<file path="src/rtl/irq_multi_pkg.sv">
// Shared types for the multi-channel interrupt handler: FSM states and
// the USCITE status encoding.
package irq_multi_pkg;

  typedef enum logic [2:0] {
    S_IDLE  = 3'd0,
    S_ARB   = 3'd1,
    S_SERVE = 3'd2,
    S_ACK   = 3'd3,
    S_TMO   = 3'd4,
    S_DRAIN = 3'd5
  } state_t;

  localparam logic [1:0] US_IDLE = 2'b00;
  localparam logic [1:0] US_SERV = 2'b01;
  localparam logic [1:0] US_ACK  = 2'b10;
  localparam logic [1:0] US_ERR  = 2'b11;

endpackage

</file>
<file path="src/rtl/irq_rr_pick.sv">
// Combinational channel picker. The request vector is laid out twice; the
// lower copy is masked to channels strictly above 'last' (round-robin) or
// fully masked (fixed priority), so the lowest set bit of the doubled
// vector is the winner in either mode, wrapping naturally into the upper copy.
module irq_rr_pick
  import irq_multi_pkg::*;
#(
  parameter int N_CH  = 4,
  parameter int SEL_W = $clog2(N_CH)
) (
  input  logic [N_CH-1:0]  req,
  input  logic [SEL_W-1:0] last,
  input  logic             rr_mode,
  output logic [SEL_W-1:0] idx,
  output logic             valid
);

  localparam int PW = SEL_W + 1;

  logic [N_CH-1:0]   w_mask;
  logic [2*N_CH-1:0] w_dbl;
  logic [PW-1:0]     w_pos;

  assign valid = |req;

  // mask off channels at or below the previous grant when rotating
  always_comb begin
    w_mask = '0;
    for (int i = 0; i < N_CH; i++)
      w_mask[i] = rr_mode && (i > int'(last));
  end

  assign w_dbl = {req, req & w_mask};

  // lowest set bit of the doubled vector, folded back to a channel index
  always_comb begin
    w_pos = '0;
    for (int i = 2*N_CH-1; i >= 0; i--)
      if (w_dbl[i]) w_pos = PW'(i);
    if (w_pos >= PW'(N_CH)) idx = SEL_W'(w_pos - PW'(N_CH));
    else                    idx = w_pos[SEL_W-1:0];
  end

endmodule

</file>
<file path="src/rtl/irq_multi_handler.sv">
// Multi-channel interrupt handler: arbitrates level requests, drives the
// external service counter, acknowledges on CONT_EQL, and aborts on a
// dropped request or a per-service timeout. All outputs are registered
// from the next state so they line up with the state they describe.
module irq_multi_handler
  import irq_multi_pkg::*;
#(
  parameter int N_CH    = 4,
  parameter int SEL_W   = $clog2(N_CH),
  parameter bit RR_MODE = 1'b0,
  parameter int TMO_CYC = 16,
  parameter int TMO_W   = $clog2(TMO_CYC + 1)
) (
  input  logic             CLOCK,
  input  logic             RESET_N,
  input  logic [N_CH-1:0]  REQ,
  input  logic             CONT_EQL,
  input  logic             CLR_ERR,
  output logic [SEL_W-1:0] CC_MUX,
  output logic [1:0]       USCITE,
  output logic             ENABLE_COUNT,
  output logic             ACKOUT,
  output logic             ERR_FLAG
);

  state_t            r_state, w_nxt;
  logic [SEL_W-1:0]  r_cc, r_last, w_pick;
  logic              w_pick_vld, w_req_cur, w_tmo_hit;
  logic [1:0]        r_us;
  logic              r_en, r_ack, r_err;
  logic [TMO_W-1:0]  r_tmo;

  irq_rr_pick #(
    .N_CH  (N_CH),
    .SEL_W (SEL_W)
  ) u_pick (
    .req     (REQ),
    .last    (r_last),
    .rr_mode (RR_MODE),
    .idx     (w_pick),
    .valid   (w_pick_vld)
  );

  assign w_req_cur = REQ[r_cc];
  assign w_tmo_hit = (r_tmo == TMO_W'(TMO_CYC - 1));

  // state register
  always_ff @(posedge CLOCK or negedge RESET_N) begin
    if (!RESET_N) r_state <= S_IDLE;
    else          r_state <= w_nxt;
  end

  // next-state: abort beats ack, ack beats timeout
  always_comb begin
    w_nxt = r_state;
    case (r_state)
      S_IDLE:  if (|REQ) w_nxt = S_ARB;
      S_ARB:   w_nxt = w_pick_vld ? S_SERVE : S_IDLE;
      S_SERVE: begin
        if (!w_req_cur)     w_nxt = S_IDLE;
        else if (CONT_EQL)  w_nxt = S_ACK;
        else if (w_tmo_hit) w_nxt = S_TMO;
      end
      S_ACK:   w_nxt = S_DRAIN;
      S_TMO:   w_nxt = S_DRAIN;
      S_DRAIN: if (!w_req_cur) w_nxt = (|REQ) ? S_ARB : S_IDLE;
      default: w_nxt = S_IDLE;
    endcase
  end

  // registered outputs, grant bookkeeping and the service watchdog
  always_ff @(posedge CLOCK or negedge RESET_N) begin
    if (!RESET_N) begin
      r_cc   <= '0;
      r_last <= SEL_W'(N_CH - 1);
      r_us   <= US_IDLE;
      r_en   <= 1'b0;
      r_ack  <= 1'b0;
      r_tmo  <= '0;
    end else begin
      r_en  <= (w_nxt == S_SERVE);
      r_ack <= (w_nxt == S_ACK);
      if (r_state == S_ARB) r_cc <= w_pick;
      // both completion and timeout demote the served channel
      if (w_nxt == S_ACK || w_nxt == S_TMO) r_last <= r_cc;
      case (w_nxt)
        S_IDLE, S_ARB: r_us <= US_IDLE;
        S_SERVE:       r_us <= US_SERV;
        S_ACK:         r_us <= US_ACK;
        S_TMO:         r_us <= US_ERR;
        default:       r_us <= r_us;   // DRAIN keeps the outcome visible
      endcase
      if (r_state == S_ARB)
        r_tmo <= '0;
      else if (r_state == S_SERVE && r_tmo < TMO_W'(TMO_CYC))
        r_tmo <= r_tmo + 1'b1;
    end
  end

  // sticky timeout flag; a set in the same cycle as a clear wins
  always_ff @(posedge CLOCK or negedge RESET_N) begin
    if (!RESET_N)
      r_err <= 1'b0;
    else if (r_state == S_SERVE && w_nxt == S_TMO)
      r_err <= 1'b1;
    else if (CLR_ERR)
      r_err <= 1'b0;
  end

  assign CC_MUX       = r_cc;
  assign USCITE       = r_us;
  assign ENABLE_COUNT = r_en;
  assign ACKOUT       = r_ack;
  assign ERR_FLAG     = r_err;

endmodule

</file>
<file path="config.mk">
export PLATFORM = asap7
export DESIGN_NAME = irq_multi_handler
export DESIGN_NICKNAME = d
export VERILOG_FILES = /design/src/rtl/irq_multi_pkg.sv /design/src/rtl/irq_rr_pick.sv /design/src/rtl/irq_multi_handler.sv
export SDC_FILE = /design/constraint.sdc
export NUM_CORES = 1
export LEC_CHECK = 0
export BUFFER_PORTS_ARGS = -buffer_cell BUFx2_ASAP7_75t_R
export CORE_AREA = 1 1 6.2 6.4
export CORNER = TC
export CTS_CLUSTER_SIZE = 24
export DETAILED_ROUTE_END_ITERATION = 12
export DIE_AREA = 0 0 7.2 7.4
export PLACE_DENSITY = 0.68
export RECOVER_POWER = 50
export SLEW_MARGIN = 5
export SYNTH_ARGS = -nofsm -noshare
export SYNTH_HDL_FRONTEND = slang
export SYNTH_SLANG_ARGS = --single-unit
</file>
<file path="constraint.sdc">
# times in ps, capacitances in fF
create_clock -name CLOCK -period 272 [get_ports CLOCK]
set_input_delay 54.4 -clock CLOCK [delete_from_list [all_inputs] [get_ports CLOCK]]
set_output_delay 54.4 -clock CLOCK [all_outputs]
set_load 5 [all_outputs]
</file>
==> metrics.md, run 1 <==
| Metric | Value |
|---|---|
| Core Rows | 19 |
| CTS Sinks | 15 |
| Area share of fa/ha/maj cells after synthesis | around 1.0% |
| Vias in the first global route | 916 |
| Hold Path Class | in2async |
| CTS Buffer Depth | 2 |
| Skew-Pair Late Insertion Delay | 43 ps |
| Pins Over Slew Limit | 0 |
| Crit-path max FO | 5 |
| Most frequent cells in the layout | BUFx2 (18), DFFASRHQNx1 (15), TIEHIx1 (15) |
| Postcts setup bufs | 0 |
| Worst EP arrival | between 200 and 300 ps |
| Post-layout min period | 256 ps |
| Simple-Gate Fraction of Synth Area | between 20% and 30% |
| Leakage | 9.81 nW |
| Proportion of layout cells with a drive suffix above 1 | between 30% and 40% |
| XOR/XNOR Fraction of Synth Area | between 1 and 1.5% |
| Vias/cell | between 5 and 6 |
| CTS tree | done |
| Max Cap Viol | 0 |
| Post-DP HPWL | roughly 170 µm |
| Design Area, Final | around 16 µm² |
| Finish-stage setup viols | 0 |
| Post-route ant nets | 0 |
| Gr ovfl total | 0 |
| WL per Instance | around 1.4 µm |
| PD cells | between 15000 and 20000 nW/µm² |
| Asr flop ratio synth | between 90% and 100% |
| Initial DRC count | 17 |
| FF+latch count, synth | 15 |
| Antenna diodes | 0 |
| Skew final | 3.64 ps |
| Worst vdd ir | roughly 0.0072 V |
| Worst Setup End Kind | flop |
| Final Wtd Congestion | approximately 0.46 |
| Slew Limit Headroom | approximately 73% |
| Fin nets | 129 |
| Hold_buf cts | 0 |
| Tcrit/Tclk final | 94.3% |
| Largest net degree at the start of global routing | 16 |
| Pre-CTS WS | around 18 ps |
| Number of port buffers | 14 |
| Setup TNS | 0 ps |
| RSZ-0062 raised after global routing | false |
| Top FF cell, synth | DFFASRHQNx1 |
| Post-Layout Cell Count | roughly 160 |
| TritonCTS Buffers | 3 |
| DRT Pass-1 Iters | 3 |
| First-pass GRT wire length | 374 µm |
| Slew @ Worst Pin | around 86 ps |
| I/O pins | 15 |
| Worst setup SP type | flop |
| # DRC | 0 |
| Final Worst Setup Slack | around 16 ps |
| CTS root buf | BUFx2 |
| Status | finished, final reports clean |
| Synthesized area | between 10 and 15 µm² |
| Post-synthesis compound-gate area fraction | about 20% |
| Placed Cells | about 150 |
| Fill cells | between 100 and 150 |
| Via count | approximately 880 |
| Most common cell after layout, fill and taps aside | BUFx2 |
| Top cells by area, synth | DFFASRHQNx1 (45%), AO21x1 (4.8%), INVx1 (4.8%), AO211x2 (3.7%), NAND2x1 (3.5%) |
| Drt total wl | 220 µm |
| Core area | around 26 µm² |
| Clock slew at reported path FFs | about 27 ps |
| Placed standard-cell area | ~15 µm² |
| DIE WIDTH | 7.20 µm |
| Syn avg cell area | 0.144 µm² |
| Post-synth top area cell | DFFASRHQNx1 |
| Fmax achieved | approximately 3.9 GHz |
| Unique masters post-synth | 31 |
| WHS | roughly 13 ps |
| Largest family of logic cells by synthesized area | simple AND/OR/NAND/NOR gates |
| Die Ht | about 7.4 µm |
| Req. time, crit path | 312 ps |
| Kind of critical path | reg2reg |
| Die Area | 53.3 µm² |
| Initial Utilization | about 48% |
| Post-synth top area share | 45.0% |
| Post-cts gate resize count | 0 |
| Mapped Cells | between 80 and 90 |
| Final hold vios | 0 |
| Synthesis warning total | 1 |
| Syn-to-layout area delta | 23.6% |
| Register area share after synthesis | between 40% and 50% |
| H-tree depth | 1 |
| Total track usage | approximately 5.7% |
==> sequential cells by signal (all words and copies together) (netlist names) <==
name          cells
ACKOUT            1
ERR_FLAG          1
r_tmo             5
ENABLE_COUNT      1
USCITE            2
CC_MUX            2
r_state           3
==> logic make-up (layout without fill, tap and decap cells) <==
logic type               Yosys count  in the layout
AND/OR/NAND/NOR                   29             29
AO/OA/AOI/OAI                     21             21
buffers and inverters             20             38
flip-flops                        15             15
adder cells (fa/ha/maj)            1              1
other                              1             15
XOR/XNOR                           1              1
==> through the flow <==
| stage | utilization [%] | power (W) |
|---|---|---|
| 2_1_floorplan | - | 0.000234 |
| 3_3_place_gp | 58.3 | 0.000255 |
| 3_5_place_dp | 58.3 | 0.000256 |
| 4_1_cts | 59.4 | 0.000291 |
| 5_1_grt | 59.4 | 0.000302 |
| 6_report | 59.4 | 0.000291 |
==> final timing paths <==
| kind | startpoint | slack, ps | depth (start not counted) | to |
|---|---|---|---|---|
| min in group CLOCK | CLR_ERR | 33 | 3 | ERR_FLAG |
| min | RESET_N | 13 | 1 | r_tmo[0] |
| max | r_state[0] | 16 | 5 | USCITE[0] |
| max in group asynchronous | RESET_N | 240 | 1 | USCITE[1] |
| min reg2reg | r_tmo[3] | 56 | 1 | r_tmo[3] |
| max reg2reg | r_state[0] | 16 | 5 | USCITE[0] |
==> Yosys cell counts (2+ instances only) <==
cell type / n
AOI21x1: 2
OR4x1: 4
INVx2: 2
INVx1: 14
DFFASRHQNx1: 15
AO211x2: 2
AND2x2: 3
OA211x2: 2
AND3x1: 4
NOR2x1: 3
AND4x1: 2
NAND2x1: 5
OR3x1: 4
AO21x1: 7
OAI21x1: 2
OA21x2: 2
==> per-layer routing <==
layer	up-vias	global-route usage (%)	wire length, µm
M1	346	-	-
M2	477	10.9	76
M3	41	12.4	116
M4	17	1.52	12
M5	0	2.93	13
M6	0	0	0
M7	-	0	0
==> worst max-delay path, cell delays in order, from the launching register on <==
cell and delay [ps]:
DFFASRHQNx1 80, NAND2x1 36, NOR2x1 27, AND3x4 36, OA211x2 37, AO221x2 37
==> area by class of cell <==
type	count	area, µm²	share of cell area (%)
clock buffer	4	0.292	1.87
inverter	17	0.802	5.13
multi-input combinational	52	5.80	37.1
sequential	15	5.69	36.4
tap	38	1.11	7.09
tie	15	0.656	4.20
timing repair buffer	17	1.28	8.21
==> report_power, final <==
part | total [W] | internal, W | switching, W
clock network | 0.0000351 | 0.0000150 | 0.0000201
logic | 0.000157 | 0.0000742 | 0.0000827
registers | 0.0000991 | 0.0000753 | 0.0000238
Power figures use the tool's default switching activity.
==> inputs of run 2 (changes only) <==
--- a/config.mk
+++ b/config.mk
@@ -6,12 +6,12 @@
 export NUM_CORES = 1
 export LEC_CHECK = 0
 export BUFFER_PORTS_ARGS = -buffer_cell BUFx2_ASAP7_75t_R
-export CORE_AREA = 1 1 6.2 6.4
+export CORE_AREA = 0.8 0.8 5.7 5.9
 export CORNER = TC
 export CTS_CLUSTER_SIZE = 24
 export DETAILED_ROUTE_END_ITERATION = 12
-export DIE_AREA = 0 0 7.2 7.4
-export PLACE_DENSITY = 0.68
+export DIE_AREA = 0 0 6.5 6.7
+export PLACE_DENSITY = 0.75
 export RECOVER_POWER = 50
 export SLEW_MARGIN = 5
 export SYNTH_ARGS = -nofsm -noshare
==> metrics.md, run 2 (synthesis gave the netlist of run 1 again) <==
| Metric | Value |
|---|---|
| Worst Path Buf+Inv | 0 |
| Leakage | roughly 10 nW |
| Critical Path Sink | USCITE[0] |
| Tcrit/Tclk final | between 90% and 100% |
| Initial Utilization | between 50% and 60% |
| Via count | ~880 |
| I/O pins | 15 |
| Post-route ant nets | 0 |
| Finish-stage setup viols | 0 |
| Largest net degree at the start of global routing | 16 |
| Slew @ Worst Pin | between 80 and 90 ps |
| Vias in the first global route | approximately 870 |
| PD cells | 19200 nW/µm² |
| Crit-path max FO | 4 |
| Final Wtd Congestion | about 0.54 |
| Worst R2R Path Depth | 5 |
| RR Endpoint | USCITE[0] |
| Hold_buf cts | 0 |
| Max reg flops | 5 |
| Worst Setup End Kind | flop |
| Number of port buffers | 14 |
| Skew final | between 4 and 5 ps |
| Syn-to-layout area delta | 24.2% |
| Total track usage | under 10% |
| Drt total wl | 204 µm |
| Instance count on the critical path | 5 |
| Core Rows | 18 |
| Worst vdd ir | between 0.006 and 0.007 V |
| Antenna diodes | 0 |
| # DRC | 0 |
| Pins Over Slew Limit | 0 |
| Worst setup SP type | flop |
| H-tree depth | 1 |
| WL per Instance | approximately 1.3 µm |
| Worst EP arrival | 290 ps |
| Power share of the clock group | 15.5% |
| Reg2reg start | CC_MUX[1] |
| Gr ovfl total | 0 |
| WHS | 9.76 ps |
| M3 wire len | 110 µm |
| Routed wl M4 | approximately 13 µm |
| Clock slew at reported path FFs | between 20 and 30 ps |
| Postcts setup bufs | 0 |
| Hold Path Class | in2async |
| First-pass GRT wire length | between 300 and 400 µm |
| Die Ht | approximately 6.7 µm |
| Kind of critical path | reg2reg |
| CTS Sinks | 15 |
| Most common cell after layout, fill and taps aside | BUFx2 |
| DRT Pass-1 Iters | 3 |
| Post-layout min period | between 200 and 300 ps |
| Most frequent cells in the layout | BUFx2 (17), DFFASRHQNx1 (15), TIEHIx1 (15) |
| CTS root buf | BUFx2 |
| RSZ-0062 raised after global routing | false |
| Fmax achieved | around 4.0 GHz |
| DRT M2 WL | between 70 and 80 µm |
| Post-cts gate resize count | 0 |
| Crit path max-delay family | compound AO/OA/AOI/OAI gates |
| Fin nets | roughly 130 |
| Power share of the sequential group | approximately 32% |
| Crit path from | CC_MUX[1] |
| Slowest stage delay, CP | 80 ps |
| Status | finished, final reports clean |
| Final hold vios | 0 |
| Die Area | 43.6 µm² |
| CP max-delay cell | DFFASRHQNx1 |
| Register with the most flip-flops | r_tmo |
| Slew Limit Headroom | between 70% and 80% |
| Setup TNS | 0 ps |
| Proportion of layout cells with a drive suffix above 1 | 34.2% |
| Internal cell power | between 0.00015 and 0.0002 W |
| TritonCTS Buffers | 3 |
| DIE WIDTH | about 6.5 µm |
| Initial DRC count | 9 |
| Logic pwr share | 52.2% |
| Core area | between 20 and 25 µm² |
| CTS tree | done |
| Vias/cell | roughly 5.7 |
| Req. time, crit path | roughly 310 ps |
| CTS Buffer Depth | 2 |
| Max Cap Viol | 0 |
| Skew-Pair Late Insertion Delay | 43 ps |
| Biggest regs | r_tmo (5), r_state (3) |
| Net Sw Power | about 0.00013 W |
| Post-DP HPWL | 165 µm |
| Net Sw Frac | 41.6% |
| Reg2Reg Setup Slack | 22 ps |
| CP cell instances | AND2x2, AO211x2, AND3x4, OA211x2, AO221x2 |
[run 2: changes by cell type in the layout (fill, tap and decap cells not counted)]
cell | previous run | this run
BUFx10 | 0 | 1
BUFx2 | 18 | 17
[run 2: worst min-delay path by stage]
stage          depth (start not counted)  slack, ps     start         end
4_1_cts                                1         11   RESET_N   USCITE[1]
5_1_grt                                1         10   RESET_N   USCITE[1]
3_5_place_dp                           1         58  r_tmo[3]    r_tmo[3]
6_report                               1         10   RESET_N  r_state[0]
2_1_floorplan                          0         33   RESET_N      ACKOUT
3_3_place_gp                           1         58  r_tmo[3]    r_tmo[3]
[run 2: layout make-up]
cell class                 count  area, µm²
clock buffer                   4      0.423
fill                         136       7.92
inverter                      17      0.802
multi-input combinational     52       5.80
sequential                    15       5.69
tap                           36       1.05
tie                           15      0.656
timing repair buffer          17       1.28
[run 2: metrics by stage]
step	cells	util, %	total power (W)	setup WS [ps]	area, µm²
6_report	156	66.5	0.000302	21.6	15.7
5_1_grt	156	66.5	0.000315	13.9	15.7
4_1_cts	156	66.5	0.000302	21.0	15.7
3_5_place_dp	152	64.7	0.000256	18.4	15.3
3_3_place_gp	152	64.7	0.000255	19.3	15.3
2_1_floorplan	102	-	0.000234	17.6	13.3
[run 2: routing by layer]
layer | up-vias | GRT usage, % | part of all wire [%]
M1 | 346 | - | -
M5 | 0 | 2.38 | 3.9
M3 | 38 | 14.3 | 54
M4 | 14 | 2.64 | 6.4
M6 | 0 | 0 | 0
M7 | - | 0 | 0
M2 | 484 | 13.1 | 35
[run 2: power groups by stage]
stage               registers [W]  clock network (W)  logic, W
finish                  0.0000974          0.0000468  0.000158
global route            0.0000992          0.0000493  0.000166
CTS                     0.0000973          0.0000472  0.000158
detailed placement      0.0000990                  0  0.000157
global placement        0.0000989                  0  0.000156
floorplan               0.0000938                  0  0.000141
[run 2: worst reg2reg max path, stage by stage, from the launching register on]
cell and delay (ps):
DFFASRHQNx1 80, AND2x2 34, AO211x2 29, AND3x4 31, OA211x2 38, AO221x2 36
==> inputs of run 3 (changes only) <==
==> constraint.sdc (replaced) <==
# times in ps, capacitances in fF
create_clock -name CLOCK -period 279 [get_ports CLOCK]
set_input_delay 55.8 -clock CLOCK [delete_from_list [all_inputs] [get_ports CLOCK]]
set_output_delay 55.8 -clock CLOCK [all_outputs]
set_load 5 [all_outputs]
==> metrics.md, run 3 (synthesis gave the netlist of run 1 again) <==
| Metric | Value |
|---|---|
| Die Ht | around 6.7 µm |
| Clock slew at reported path FFs | roughly 27 ps |
| TritonCTS Buffers | 3 |
| DIE WIDTH | 6.50 µm |
| Fill cells | between 100 and 150 |
| Max reg flops | 5 |
| Vias in the first global route | slightly below 900 |
| Fmax achieved | 3.95 GHz |
| Number of port buffers | 14 |
| Total track usage | approximately 6.6% |
| Design Area, Final | around 15 µm² |
| Sequential cell area | 5.69 µm² |
| Worst setup SP type | flop |
| WHS | approximately 11 ps |
| Status | finished, final reports clean |
| Reg2reg start | r_state[2] |
| WL per Instance | between 1 and 1.5 µm |
| Reg2Reg Setup Slack | about 26 ps |
| Post-layout min period | approximately 250 ps |
| Core Rows | 18 |
| Largest net degree at the start of global routing | 16 |
| Gr ovfl total | 0 |
| Skew-Pair Late Insertion Delay | approximately 43 ps |
| RSZ-0062 raised after global routing | false |
| Worst R2R Path Depth | 5 |
| DRT Pass-1 Iters | 2 |
| CTS Sinks | 15 |
| Slew @ Worst Pin | between 80 and 90 ps |
| Post-cts gate resize count | 0 |
| Syn-to-layout area delta | 22.5% |
| Register with the most flip-flops | r_tmo |
| Max Cap Viol | 0 |
| Post-route ant nets | 0 |
| # DRC | 0 |
| Tcrit/Tclk final | roughly 90% |
| Leakage | around 9.6 nW |
| Most common cell after layout, fill and taps aside | BUFx2 |
| First-pass GRT wire length | approximately 350 µm |
| Antenna diodes | 0 |
| Skew final | ~3.1 ps |
| Multi-input logic area | a little under 6 µm² |
| Die Area | about 44 µm² |
| Core area | around 24 µm² |
| Worst Setup End Kind | flop |
| PD cells | ~18000 nW/µm² |
| Req. time, crit path | around 320 ps |
| Setup TNS | 0 ps |
| Finish-stage setup viols | 0 |
| I/O pins | 15 |
| Kind of critical path | reg2reg |
| Hold_buf cts | 0 |
| Drt total wl | roughly 210 µm |
| H-tree depth | 1 |
| Pins Over Slew Limit | 0 |
| Post-layout total power | roughly 0.00028 W |
| Worst vdd ir | about 0.0058 V |
| Final hold vios | 0 |
| Proportion of layout cells with a drive suffix above 1 | 33.6% |
| Vias/cell | 5.86 |
| RR Endpoint | USCITE[0] |
| Placed standard-cell area | between 15 and 20 µm² |
| Final core occ | between 60% and 70% |
| Most frequent cells in the layout | BUFx2 (18), DFFASRHQNx1 (15), TIEHIx1 (15) |
| Postcts setup bufs | 0 |
| Initial Utilization | roughly 54% |
| CTS tree | done |
| Crit-path max FO | 5 |
| Slew Limit Headroom | 74.1% |
| Worst EP arrival | between 200 and 300 ps |
| CTS Buffer Depth | 2 |
| Biggest regs | r_tmo (5), r_state (3) |
| Via count | a little over 900 |
| Fin nets | about 130 |
| Post-DP HPWL | ~170 µm |
| Initial DRC count | 15 |
| Final Wtd Congestion | approximately 0.54 |
| Hold Path Class | in2async |
| CTS root buf | BUFx2 |
-- run 3: changes by cell type in the layout (fill, tap and decap cells not counted) --
cell and change:
BUFx10 -1, BUFx2 +1, BUFx3 -1
-- run 3: routing by layer --
metal	part of all wire [%]	wire length, µm	GRT usage, %
M2	31	64	12.2
M3	52	107	14.1
M4	9.7	20	1.86
M5	6.3	13	4.35
M6	0	0	0
M7	0	0	0
-- run 3: final cells by class --
type                    count  share of cell area [%]
clock buffers               4                    1.88
inverters                  17                    5.18
tie cells                  15                    4.24
multi-input cells          52                    37.5
repair buffers             16                    7.72
well taps                  36                    6.78
flip-flops and latches     15                    36.7
-- run 3: worst max path at each step --
stage | endpoint | cells past startpoint | from | slack, ps
after CTS | USCITE[0] | 5 | r_state[2] | 27
after detailed placement | USCITE[1] | 6 | REQ[0] | 22
final | USCITE[0] | 5 | r_state[2] | 26
after floorplan | USCITE[1] | 6 | CC_MUX[1] | 25
after global placement | USCITE[1] | 6 | REQ[0] | 25
after global routing | USCITE[0] | 5 | r_state[2] | 20
-- run 3: power breakdown --
| group | total, W | internal (W) | switching [W] |
|---|---|---|---|
| Clock | 0.0000347 | 0.0000146 | 0.0000201 |
| Combinational | 0.000151 | 0.0000705 | 0.0000807 |
| Sequential | 0.0000950 | 0.0000733 | 0.0000216 |
-- run 3: per-stage QoR --
step / setup WS [ps] / cells
finish: 25.8 / 155
global route: 20.4 / 155
CTS: 27.0 / 155
detailed placement: 22.4 / 151
global placement: 24.9 / 151
floorplan: 24.6 / 102
-- run 3: critical path, cell delays in order (launching register included) --
cell and delay [ps]:
DFFASRHQNx1 82, NAND2x1 34, NOR2x1 27, AND3x4 35, OA211x2 37, AO221x2 36
